--- src/rtl/controle_principal_multiciclo_if.sv ---
// Control bundle between the multicycle main controller and its datapath.
// master = controller side, slave = datapath side.
interface controle_principal_multiciclo_if #(
  parameter int CNT_W = 32
);
  logic [6:0]       opcode;
  logic [2:0]       funct3;
  logic             zero;
  logic             mem_ready;
  logic             pc_write;
  logic             adr_src;
  logic             mem_write;
  logic             ir_write;
  logic [1:0]       result_src;
  logic [1:0]       alu_src_a;
  logic [1:0]       alu_src_b;
  logic [1:0]       alu_op;
  logic             reg_write;
  logic [1:0]       imm_src;
  logic             illegal_instr;
  logic [CNT_W-1:0] retired;

  modport master (
    input  opcode, funct3, zero, mem_ready,
    output pc_write, adr_src, mem_write, ir_write, result_src, alu_src_a,
           alu_src_b, alu_op, reg_write, imm_src, illegal_instr, retired
  );

  modport slave (
    output opcode, funct3, zero, mem_ready,
    input  pc_write, adr_src, mem_write, ir_write, result_src, alu_src_a,
           alu_src_b, alu_op, reg_write, imm_src, illegal_instr, retired
  );
endinterface

--- src/rtl/controle_principal_multiciclo.sv ---
// Multicycle main control FSM for the RV32 subset lh, sh, add/sub/or/srl, andi, beq.
//  state      | meaning
//  S_FETCH    | read instruction at PC, PC+4 into PC on mem_ready
//  S_DECODE   | read registers, branch target into ALUOut
//  S_MEMADR   | rs1 + imm address for lh/sh
//  S_MEMREAD  | load access, wait for mem_ready
//  S_MEMWB    | write load data to rd
//  S_MEMWRITE | store access, strobe held until mem_ready
//  S_EXEC_R   | R-type ALU op, funct decoded downstream
//  S_EXEC_I   | andi
//  S_ALUWB    | write ALUOut to rd
//  S_BEQ      | compare rs1/rs2, load branch target on zero
//  S_ILLEGAL  | unsupported instruction, parked until reset
module controle_principal_multiciclo #(
  parameter int CNT_W = 32
) (
  input  logic                           clk,
  input  logic                           reset,
  controle_principal_multiciclo_if.master bus
);

  localparam logic [6:0] OP_LOAD  = 7'b0000011;
  localparam logic [6:0] OP_STORE = 7'b0100011;
  localparam logic [6:0] OP_RTYPE = 7'b0110011;
  localparam logic [6:0] OP_IMM   = 7'b0010011;
  localparam logic [6:0] OP_BRNCH = 7'b1100011;

  typedef enum logic [3:0] {
    S_FETCH,
    S_DECODE,
    S_MEMADR,
    S_MEMREAD,
    S_MEMWB,
    S_MEMWRITE,
    S_EXEC_R,
    S_EXEC_I,
    S_ALUWB,
    S_BEQ,
    S_ILLEGAL
  } state_t;

  state_t           state;
  state_t           state_nxt;
  logic             retire;
  logic             illegal_q;
  logic [CNT_W-1:0] retired_q;

  always_ff @(posedge clk) begin
    if (reset) begin
      state <= S_FETCH;
    end else begin
      state <= state_nxt;
    end
  end

  always_comb begin
    state_nxt = S_FETCH;
    case (state)
      S_FETCH:    state_nxt = bus.mem_ready ? S_DECODE : S_FETCH;
      S_DECODE: begin
        state_nxt = S_ILLEGAL;
        case (bus.opcode)
          OP_LOAD:  if (bus.funct3 == 3'b001) state_nxt = S_MEMADR;
          OP_STORE: if (bus.funct3 == 3'b001) state_nxt = S_MEMADR;
          OP_RTYPE: state_nxt = S_EXEC_R;
          OP_IMM:   if (bus.funct3 == 3'b111) state_nxt = S_EXEC_I;
          OP_BRNCH: if (bus.funct3 == 3'b000) state_nxt = S_BEQ;
          default:  state_nxt = S_ILLEGAL;
        endcase
      end
      S_MEMADR: begin
        if (bus.opcode == OP_LOAD) begin
          state_nxt = S_MEMREAD;
        end else if (bus.opcode == OP_STORE) begin
          state_nxt = S_MEMWRITE;
        end else begin
          state_nxt = S_FETCH;
        end
      end
      S_MEMREAD:  state_nxt = bus.mem_ready ? S_MEMWB : S_MEMREAD;
      S_MEMWRITE: state_nxt = bus.mem_ready ? S_FETCH : S_MEMWRITE;
      S_EXEC_R:   state_nxt = S_ALUWB;
      S_EXEC_I:   state_nxt = S_ALUWB;
      S_MEMWB:    state_nxt = S_FETCH;
      S_ALUWB:    state_nxt = S_FETCH;
      S_BEQ:      state_nxt = S_FETCH;
      S_ILLEGAL:  state_nxt = S_ILLEGAL;
      default:    state_nxt = S_FETCH;
    endcase
  end

  // Moore outputs are forced low during reset so an aborted access never strobes.
  always_comb begin
    bus.pc_write   = 1'b0;
    bus.adr_src    = 1'b0;
    bus.mem_write  = 1'b0;
    bus.ir_write   = 1'b0;
    bus.result_src = 2'b00;
    bus.alu_src_a  = 2'b00;
    bus.alu_src_b  = 2'b00;
    bus.alu_op     = 2'b00;
    bus.reg_write  = 1'b0;
    if (!reset) begin
      case (state)
        S_FETCH: begin
          bus.alu_src_b  = 2'b10;
          bus.result_src = 2'b10;
          bus.ir_write   = bus.mem_ready;
          bus.pc_write   = bus.mem_ready;
        end
        S_DECODE: begin
          bus.alu_src_a = 2'b01;
          bus.alu_src_b = 2'b01;
        end
        S_MEMADR: begin
          bus.alu_src_a = 2'b10;
          bus.alu_src_b = 2'b01;
        end
        S_MEMREAD: begin
          bus.adr_src = 1'b1;
        end
        S_MEMWB: begin
          bus.result_src = 2'b01;
          bus.reg_write  = 1'b1;
        end
        S_MEMWRITE: begin
          bus.adr_src   = 1'b1;
          bus.mem_write = 1'b1;
        end
        S_EXEC_R: begin
          bus.alu_src_a = 2'b10;
          bus.alu_op    = 2'b10;
        end
        S_EXEC_I: begin
          bus.alu_src_a = 2'b10;
          bus.alu_src_b = 2'b01;
          bus.alu_op    = 2'b11;
        end
        S_ALUWB: begin
          bus.reg_write = 1'b1;
        end
        S_BEQ: begin
          bus.alu_src_a = 2'b10;
          bus.alu_op    = 2'b01;
          bus.pc_write  = bus.zero;
        end
        default: ;
      endcase
    end
  end

  always_comb begin
    case (bus.opcode)
      OP_STORE: bus.imm_src = 2'b01;
      OP_BRNCH: bus.imm_src = 2'b10;
      default:  bus.imm_src = 2'b00;
    endcase
  end

  always_comb begin
    retire = 1'b0;
    if (state == S_MEMWB || state == S_ALUWB || state == S_BEQ) begin
      retire = 1'b1;
    end else if (state == S_MEMWRITE && bus.mem_ready) begin
      retire = 1'b1;
    end
  end

  always_ff @(posedge clk) begin
    if (reset) begin
      retired_q <= '0;
      illegal_q <= 1'b0;
    end else begin
      if (retire) begin
        retired_q <= retired_q + CNT_W'(1);
      end
      if (state == S_DECODE && state_nxt == S_ILLEGAL) begin
        illegal_q <= 1'b1;
      end
    end
  end

  assign bus.retired       = retired_q;
  assign bus.illegal_instr = illegal_q;

endmodule

--- src/flat_wrapper.sv ---
// flat-port wrapper written by rule: the top's interface ports become plain ports
module controle_principal_multiciclo_flat 
#(
  parameter int CNT_W = 32
)
  (clk, reset, bus_opcode, bus_funct3, bus_zero, bus_mem_ready, bus_pc_write, bus_adr_src, bus_mem_write, bus_ir_write, bus_result_src, bus_alu_src_a, bus_alu_src_b, bus_alu_op, bus_reg_write, bus_imm_src, bus_illegal_instr, bus_retired);
  controle_principal_multiciclo_if #(.CNT_W(CNT_W)) bus_i ();
  input  logic clk;
  input  logic reset;
  input wire logic [$bits(bus_i.opcode)-1:0] bus_opcode;
  input wire logic [$bits(bus_i.funct3)-1:0] bus_funct3;
  input wire logic [$bits(bus_i.zero)-1:0] bus_zero;
  input wire logic [$bits(bus_i.mem_ready)-1:0] bus_mem_ready;
  output wire logic [$bits(bus_i.pc_write)-1:0] bus_pc_write;
  output wire logic [$bits(bus_i.adr_src)-1:0] bus_adr_src;
  output wire logic [$bits(bus_i.mem_write)-1:0] bus_mem_write;
  output wire logic [$bits(bus_i.ir_write)-1:0] bus_ir_write;
  output wire logic [$bits(bus_i.result_src)-1:0] bus_result_src;
  output wire logic [$bits(bus_i.alu_src_a)-1:0] bus_alu_src_a;
  output wire logic [$bits(bus_i.alu_src_b)-1:0] bus_alu_src_b;
  output wire logic [$bits(bus_i.alu_op)-1:0] bus_alu_op;
  output wire logic [$bits(bus_i.reg_write)-1:0] bus_reg_write;
  output wire logic [$bits(bus_i.imm_src)-1:0] bus_imm_src;
  output wire logic [$bits(bus_i.illegal_instr)-1:0] bus_illegal_instr;
  output wire logic [$bits(bus_i.retired)-1:0] bus_retired;
  assign bus_i.opcode = bus_opcode;
  assign bus_i.funct3 = bus_funct3;
  assign bus_i.zero = bus_zero;
  assign bus_i.mem_ready = bus_mem_ready;
  assign bus_pc_write = bus_i.pc_write;
  assign bus_adr_src = bus_i.adr_src;
  assign bus_mem_write = bus_i.mem_write;
  assign bus_ir_write = bus_i.ir_write;
  assign bus_result_src = bus_i.result_src;
  assign bus_alu_src_a = bus_i.alu_src_a;
  assign bus_alu_src_b = bus_i.alu_src_b;
  assign bus_alu_op = bus_i.alu_op;
  assign bus_reg_write = bus_i.reg_write;
  assign bus_imm_src = bus_i.imm_src;
  assign bus_illegal_instr = bus_i.illegal_instr;
  assign bus_retired = bus_i.retired;
  controle_principal_multiciclo #(.CNT_W(CNT_W)) u_core (.clk(clk), .reset(reset), .bus(bus_i));
endmodule
--- config.mk ---
export PLATFORM = asap7
export DESIGN_NAME = controle_principal_multiciclo_flat
export DESIGN_NICKNAME = d
export VERILOG_FILES = /design/src/rtl/controle_principal_multiciclo_if.sv /design/src/rtl/controle_principal_multiciclo.sv /design/src/flat_wrapper.sv
export SDC_FILE = /design/constraint.sdc
export NUM_CORES = 1
export LEC_CHECK = 0
export ABC_AREA = 0
export BUFFER_PORTS_ARGS = -buffer_cell BUFx2_ASAP7_75t_R
export CORE_MARGIN = 1
export CORE_UTILIZATION = 59
export CORNER = TC
export CTS_CLUSTER_SIZE = 20
export DETAILED_ROUTE_END_ITERATION = 10
export PLACE_DENSITY = 0.85
export SYNTH_ARGS = -nofsm -noshare
export SYNTH_HDL_FRONTEND = slang
export SYNTH_SLANG_ARGS = --single-unit
--- constraint.sdc ---
# times in ps, capacitances in fF
create_clock -name clk -period 770 [get_ports clk]
set_clock_uncertainty 5 [all_clocks]
set_input_delay 154 -clock clk [delete_from_list [all_inputs] [get_ports clk]]
set_output_delay 154 -clock clk [all_outputs]
set_load 2 [all_outputs]
==> results.cfg, run 1 <==
[timing]
setup_viol_count_final = 0
maxSlewHeadroom = 0.681
rsz0062_at_grt = false
slew_violations = 0
fmax_mhz = 2090
setup_tns_ps = 0
fin_ws_ps = 292
finalHoldViolations = 0
fin_crit_ps = 478
fin_crit_sh = 0.620
worst_slew_pin_slew_ps = 102

[synthesis]
yosys.area_share.xor_xnor = 0.0379
synth_seq_cells = 37
synthCells = 289
synth_compound_area_frac = 0.189
synth_area_leaders = DFFHQNx1 32%, AND3x1 7.8%, INVx1 7.0%
ys_async_sr_fraction = 0
synth_top_area_frac = 0.319
yosys_warnings = 1
synth_seq_area_share = 0.319
synth_top_flop_cell = DFFHQNx1
synthAdderAreaFrac = 0
synth_area_leader_cell = DFFHQNx1
synth_cell_types = 30
synth_area_sq_um = 33.9
synth_comb_area_leader = simple AND/OR/NAND/NOR gates
synth_area_per_cell_sq_um = 0.117
yosys.area_share.simple = 0.346
syn_nets = 303

[worst_setup_path]
crit_path_start = reset
crit_arrival_ps = 319
criticalPathCategory = in -> out
r2r-start = u_core.bus.retired[9]
startpoint_type = input pin
cp-end-kind = primary output
crit_fanout = 9
cp_data_required_time_ps = 611

[cts]
h-tree-depth = 2
cts_hold_buf = 0
clk_path_buf_depth = 2
insertion_delay_ps = 52
cts_setup_buffers = 0
cts_resized = 0
clk_pin_slew_ps = 32
cts_buffers = 5
cts_root_buffer = BUFx2
cts_tree = built
clock_sinks = 37

[finish]
drive_gt1_frac = 0.327
fin_cells = 397
nNetsFinal = 356
finish.utilization = 0.717
syn_to_final_growth_pct = 15.9
diodes = 0
fin_area_sq_um = 39.2

[placement]
dp_slack_ps = 293
io_buffer_count = 61
dp.cells = 389
place.gp.congestion = 0.548
dpl_cell_area_sq_um = 38.7
hpwl_um = 484

[route]
drtIter0Drc = 37
num_vias = 2732
drt_wl_total_um = 630
drc = 0
postRouteAntennaNets = 0
detail_route.wl_per_cell_um = 1.59
drtPass1Iterations = 2
viasPerCell = 6.88

[floorplanning]
fp-row-count = 27
die_area_sq_um = 91.7
die_w_um = 9.58
coreArea_sq_um = 54.7
io-pin-count = 62
initial_core_util = 0.619
die_h_um = 9.58

[global_route]
grt_pass1_vias = 2500
grt_max_degree = 37
grt_pass1_wl_um = 1010
grt_usage = 0.0845
grt-ovfl-total = 0

[power]
powerDensity_nw_per_um2 = 2500
leakagePower_nw = 36.1
peakVddDrop_v = 0.000762

[worst_hold_path]
min_from = u_core.bus.illegal_instr
hp-class = reg -> reg

[run]
cap_violations = 0

[run_status]
status = completed
## worst max-delay path: stages
cell and delay [ps]:
BUFx2 30, INVx1 19, AND2x2 29, AND4x1 41, AND2x2 24, BUFx2 20
## registers in the layout, indices dropped and copies added, names as in the netlist
register / cells
u_core.state: 4
u_core.bus.illegal_instr: 1
u_core.bus.retired: 32
## stage by stage
stage                     hold WS (ps)  total power [W]
final                             47.5        0.0000979
after global routing              49.1         0.000100
after CTS                         46.7        0.0000979
after detailed placement          47.0        0.0000722
after global placement            47.8        0.0000722
after floorplan                   45.6        0.0000692
## where the power goes
| part | internal, W | switching, W |
|---|---|---|
| combinational | 0.00000523 | 0.00000614 |
| clock | 0.0000104 | 0.0000179 |
| sequential | 0.0000571 | 0.00000115 |
## routing by layer
metal | GRT usage | up-vias | wire length (um)
M7 | 0 | - | 0
M6 | 0 | 0 | 0
M5 | 0.0369 | 0 | 34
M4 | 0.0331 | 41 | 70
M3 | 0.168 | 191 | 296
M2 | 0.174 | 1391 | 229
M1 | - | 1109 | -
## cell usage after synthesis, drive strengths merged (3+ instances only)
library cell / count
AND2: 12
AND3: 31
AND4: 5
AND5: 3
AO21: 14
AO31: 6
AOI21: 3
BUF: 16
DFFHQN: 37
INV: 54
NAND2: 5
NOR2: 13
OA21: 5
OA211: 4
OAI21: 10
OR2: 4
OR3: 23
OR4: 19
OR5: 9
XNOR2: 6
## kinds of logic (layout without fill, tap and decap cells)
family / count (synthesis) / in the layout
simple gates: 125 / 125
flops: 37 / 37
buf+inv: 70 / 124
xor+xnor: 8 / 8
compound gates: 49 / 49
## placed cells by master, fill, tap and decap left out, types with 2 or more instances in the layout
cell type / count
AND2x2: 12
AND3x1: 30
AND4x1: 5
AND5x1: 3
AO21x1: 14
AO31x2: 6
AOI211x1: 2
AOI21x1: 3
BUFx2: 69
DFFHQNx1: 37
INVx1: 54
NAND2x1: 5
NOR2x1: 13
OA211x2: 4
OA21x2: 5
OAI21x1: 10
OR2x2: 4
OR3x1: 23
OR4x1: 19
OR5x1: 9
XNOR2x2: 6
XOR2x2: 2
## area by class of cell
class	count	area (sq um)
Fill cell	314	15.5
Multi-Input combinational cell	182	19.4
Clock buffer	8	0.583
Timing Repair Buffer	62	4.53
Inverter	54	2.36
Tap cell	54	1.57
Sequential cell	37	10.8
## path summary, 6_finish.rpt
check | slack [ps] | depth (start not counted) | end
worst max-delay path | 292 | 6 | bus_ir_write
worst min-delay path | 47 | 1 | u_core.bus.illegal_instr
worst max register to register | 379 | 6 | u_core.bus.retired[26]
worst min register to register | 47 | 1 | u_core.bus.illegal_instr
Note: power is estimated with default switching activity, not from simulation.
==> run 2: changes to the inputs <==
- ABC_AREA: 0 -> 1
- CORE_UTILIZATION: 59 -> 51
- PLACE_DENSITY: 0.85 -> 0.77
- clock period: 770 -> 420 ps (I/O delays scaled with it)
==> run 2 against run 1 <==
Effect of this change:
- routed wire length rose by 20%
- synthesized cell count grew 21%
- sequential power grew 82%
- global-route usage shrank 0.12 points
- design area is 17% higher
==> results.cfg, run 2 <==
[run_status]
status = completed

[finish]
nNetsFinal = 428
final_cell_mix = 67 x BUFx2, 54 x INVx1, 44 x NOR2x1
final_common_cell = BUFx2
fin_cells = 479
finish.utilization = 0.608
diodes = 0
fin_area_sq_um = 45.9
largest_reg_flops = 32
drive_gt1_frac = 0.323
syn_to_final_growth_pct = 16.7

[route]
drt_wl_total_um = 757
drtPass1Iterations = 4
wl_m4_um = 83
detail_route.wl_per_cell_um = 1.58
num_vias = 3016
route.m3.wl_um = 357
drtIter0Drc = 59
drc = 0
wl_m2_um = 284
viasPerCell = 6.30
postRouteAntennaNets = 0

[worst_setup_path]
cp_data_required_time_ps = 331
slowest_delay_ps = 77
crit_fanout = 4
crit_path_cell_trace = INVx2 -> NOR2x1 -> NAND2x2 -> INVx1 -> AO21x1 -> AO21x1 -> BUFx2
crit_arrival_ps = 274
startpoint_type = flip-flop
path_buf_inv = 3
crit_top_cell = AO21x1
cp-end-kind = primary output
cpMaxStageDelayCell = DFFHQNx1
criticalPathCategory = reg -> out
crit_family = flip-flops

[cts]
clock_sinks = 37
insertion_delay_ps = 55
cts_buffers = 5
clk_path_buf_depth = 2
cts_setup_buffers = 0
h-tree-depth = 2
cts_resized = 0
cts_tree = built
clk_pin_slew_ps = 39
cts_root_buffer = BUFx2
cts_hold_buf = 0

[timing]
finalHoldViolations = 0
fin_crit_ps = 363
worst_slew_pin_slew_ps = 129
fmax_mhz = 2760
maxSlewHeadroom = 0.596
rsz0062_at_grt = false
slew_violations = 0
setup_tns_ps = 0
fin_crit_sh = 0.863
setup_viol_count_final = 0

[synthesis]
synth_seq_area_share = 0.274
synth_area_leader_cell = DFFHQNx1
synth_seq_cells = 37
synth_top_area_frac = 0.274
syn_nets = 365
ys_async_sr_fraction = 0
synth_top_flop_cell = DFFHQNx1
synth_area_sq_um = 39.4
synth_area_per_cell_sq_um = 0.112
synthCells = 351
synth.top_cells.by_count = 54 x INVx1, 44 x NOR2x1, 39 x AND3x1
synth_cell_types = 29
synth_area_leaders = DFFHQNx1 27%, NOR2x1 9.8%, AND3x1 8.7%
yosys_warnings = 1
yosysMostFrequentCell = INVx1

[power]
peakVddDrop_v = 0.00137
leakagePower_nw = 41.3
powerDensity_nw_per_um2 = 4070

[placement]
place.gp.congestion = 0.544
dp.cells = 471
io_buffer_count = 61
dpl_cell_area_sq_um = 45.3
hpwl_um = 617

[worst_hold_path]
hp-class = reg -> reg

[global_route]
grt_pass1_vias = 2874
grt-ovfl-total = 0
grt_usage = 0.0833
grt_pass1_wl_um = 1240
grt_max_degree = 22

[floorplanning]
die_w_um = 10.8
die_area_sq_um = 116
die_h_um = 10.8
initial_core_util = 0.521
io-pin-count = 62
fp-row-count = 32
coreArea_sq_um = 75.6

[run]
cap_violations = 0
[run 2: cell types whose count changed after synthesis, sizes merged, moves of 6 or more]
cell and change:
NOR2 +39, NAND2 +34, OR3 -20, OR4 -17, AND2 +16, AOI21 +13
BUF -9, OR5 -9, AND3 +8, NAND3 +7, AO31 -6, INV +6
[run 2: final timing paths]
| kind | start | end | slack [ps] | cells past startpoint |
|---|---|---|---|---|
| setup / recovery | u_core.state[2] | bus_alu_src_a[1] | 57 | 7 |
| hold / removal | u_core.bus.retired[16] | u_core.bus.retired[16] | 51 | 1 |
| setup reg to reg | u_core.state[3] | u_core.bus.retired[21] | 60 | 11 |
| hold reg to reg | u_core.bus.retired[16] | u_core.bus.retired[16] | 51 | 1 |
[run 2: cell type report]
type / count / area, sq um
clock buffers: 6 / 0.437
multi-input cells: 247 / 25.3
inverters: 60 / 2.76
fillers: 426 / 29.6
flip-flops and latches: 37 / 10.8
well taps: 64 / 1.87
clock inverters: 2 / 0.175
repair buffers: 63 / 4.62
[run 2: cell families (layout without fill, tap and decap cells)]
family / count (synthesis) / count (layout) / share of synthesized area
DFF: 37 / 37 / 0.274
AOI/OAI and AO/OA: 64 / 64 / 0.182
and+or+nand+nor: 179 / 179 / 0.445
xor gates and xnor gates: 4 / 4 / 0.0163
buffers and inverters: 67 / 131 / 0.0830
[run 2: where the power goes]
group	internal, W	switching [W]	leakage (nW)
Combinational	0.00000954	0.0000167	32.6
Clock	0.0000170	0.0000378	0.614
Sequential	0.000105	0.00000115	8.10
[run 2: per-layer routing]
layer / vias up / GRT usage / part of all wire
M3: 176 / 0.164 / 0.47
M1: 1251 / - / -
M6: 0 / 0 / 0
M4: 42 / 0.0374 / 0.11
M7: - / 0 / 0
M2: 1547 / 0.180 / 0.38
M5: 0 / 0.0252 / 0.042
[run 2: metrics by stage]
stage	worst slack, ps	power [W]	hold slack [ps]
after floorplan	107	0.000130	50.5
after global placement	64.5	0.000137	52.5
after detailed placement	59.2	0.000137	53.1
after CTS	57.3	0.000188	51.5
after global routing	42.4	0.000193	51.3
final	57.4	0.000187	51.0
==> run 3: changes to the inputs <==
- CORE_MARGIN: 1 -> 1.2
==> run 3 against run 2 <==
Effect of this change:
- register-to-register slack improved by 6 ps
- highest routed layer unchanged
- first-iteration DRC count decreased by 3.4%
- critical path type unchanged
- maximum frequency up 0.20%
==> results.cfg, run 3 (same netlist as run 2, synthesis figures left out) <==
[global_route]
grt_usage = 0.0795
grt_max_degree = 22
grt-ovfl-total = 0
grt_pass1_vias = 2899
grt_pass1_wl_um = 1290

[floorplanning]
coreArea_sq_um = 72.8
fp-row-count = 31
die_area_sq_um = 125
initial_core_util = 0.541
die_w_um = 11.2
io-pin-count = 62
die_h_um = 11.2

[cts]
clk_path_buf_depth = 2
cts_hold_buf = 0
clk_pin_slew_ps = 35
cts_tree = built
cts_buffers = 5
cts_setup_buffers = 0
clock_sinks = 37
cts_root_buffer = BUFx2
h-tree-depth = 2
cts_resized = 0
insertion_delay_ps = 53

[route]
viasPerCell = 6.35
drtPass1Iterations = 4
drc = 0
drt_wl_total_um = 784
wl_m2_um = 306
detail_route.wl_per_cell_um = 1.65
num_vias = 3015
drtIter0Drc = 57
wl_m4_um = 73
route.m3.wl_um = 371
postRouteAntennaNets = 0

[worst_setup_path]
cpMaxStageDelayCell = DFFHQNx1
r2r_setup_slack_ps = 66
crit_path_cell_trace = INVx1 -> NOR2x1 -> AND2x2 -> AO21x1 -> AO21x1 -> BUFx2
r2r-start = u_core.state[3]
path_buf_inv = 2
startpoint_type = flip-flop
cp_data_required_time_ps = 331
crit_family = flip-flops
rr_worst_depth = 11
crit_fanout = 4
cp-end-kind = primary output
criticalPathCategory = reg -> out
worstReg2RegEnd = u_core.bus.retired[21]
crit_arrival_ps = 273
crit_top_cell = AO21x1
path_depth = 6
slowest_delay_ps = 71

[finish]
finish.utilization = 0.630
largest_reg_flops = 32
nFillCells = 423
drive_gt1_frac = 0.320
final_common_cell = BUFx2
seq_area_sq_um = 10.8
syn_to_final_growth_pct = 16.5
nNetsFinal = 428
final_cell_mix = 66 x BUFx2, 54 x INVx1, 44 x NOR2x1
multiInputGateArea_sq_um = 25.3
diodes = 0

[timing]
rsz0062_at_grt = false
setup_viol_count_final = 0
fin_crit_sh = 0.862
fin_crit_ps = 362
setup_tns_ps = 0
maxSlewHeadroom = 0.593
fmax_mhz = 2760
worst_slew_pin_slew_ps = 130
finalHoldViolations = 0
slew_violations = 0

[worst_hold_path]
min_from = u_core.bus.retired[16]
hold_path_end = u_core.bus.retired[16]
hold_path_depth = 1
hp-class = reg -> reg

[placement]
place.gp.congestion = 0.558
hpwl_um = 644
io_buffer_count = 61

[power]
powerDensity_nw_per_um2 = 4100
peakVddDrop_v = 0.00138
leakagePower_nw = 41.3

[run]
cap_violations = 0

[run_status]
status = completed
[run 3: how the worst max path moves through the flow]
stage | to | startpoint | slack, ps
global placement | u_core.bus.retired[21] | bus_mem_ready | 65
detailed placement | u_core.bus.retired[21] | bus_mem_ready | 59
global route | bus_alu_src_a[1] | u_core.state[2] | 47
floorplan | bus_reg_write | reset | 107
CTS | bus_alu_src_b[0] | u_core.state[0] | 59
finish | bus_alu_src_b[0] | u_core.state[0] | 58
[run 3: metal layers]
metal,track usage,part of all wire,vias up
M7,0,0,-
M6,0,0,0
M5,0.0234,0.042,0
M4,0.0359,0.093,39
M3,0.154,0.47,158
M2,0.174,0.39,1569
M1,-,-,1249
[run 3: metrics by stage]
stage | cells | total power, W | setup slack, ps | cell area, sq um | hold WS, ps
floorplan | 351 | 0.000130 | 107 | 39.4 | 50.5
detailed placement | 469 | 0.000137 | 58.8 | 45.3 | 52.7
CTS | 475 | 0.000188 | 58.9 | 45.8 | 51.9
global route | 475 | 0.000192 | 46.9 | 45.8 | 54.4
finish | 475 | 0.000188 | 58.1 | 45.8 | 51.6
global placement | 469 | 0.000137 | 64.6 | 45.3 | 52.6
[run 3: layout make-up]
type,count,share of cell area
inverters,60,0.0601
flip-flops and latches,37,0.235
multi-input cells,247,0.552
well taps,62,0.0394
repair buffers,63,0.101
clock buffers,6,0.0124
[run 3: report_power, final]
group	leakage, nW	total (W)	switching [W]	internal [W]
sequential	8.10	0.000106	0.00000118	0.000105
combinational	32.6	0.0000263	0.0000167	0.00000954
clock	0.648	0.0000559	0.0000337	0.0000222
total	41.3	0.000188	0.0000516	0.000136
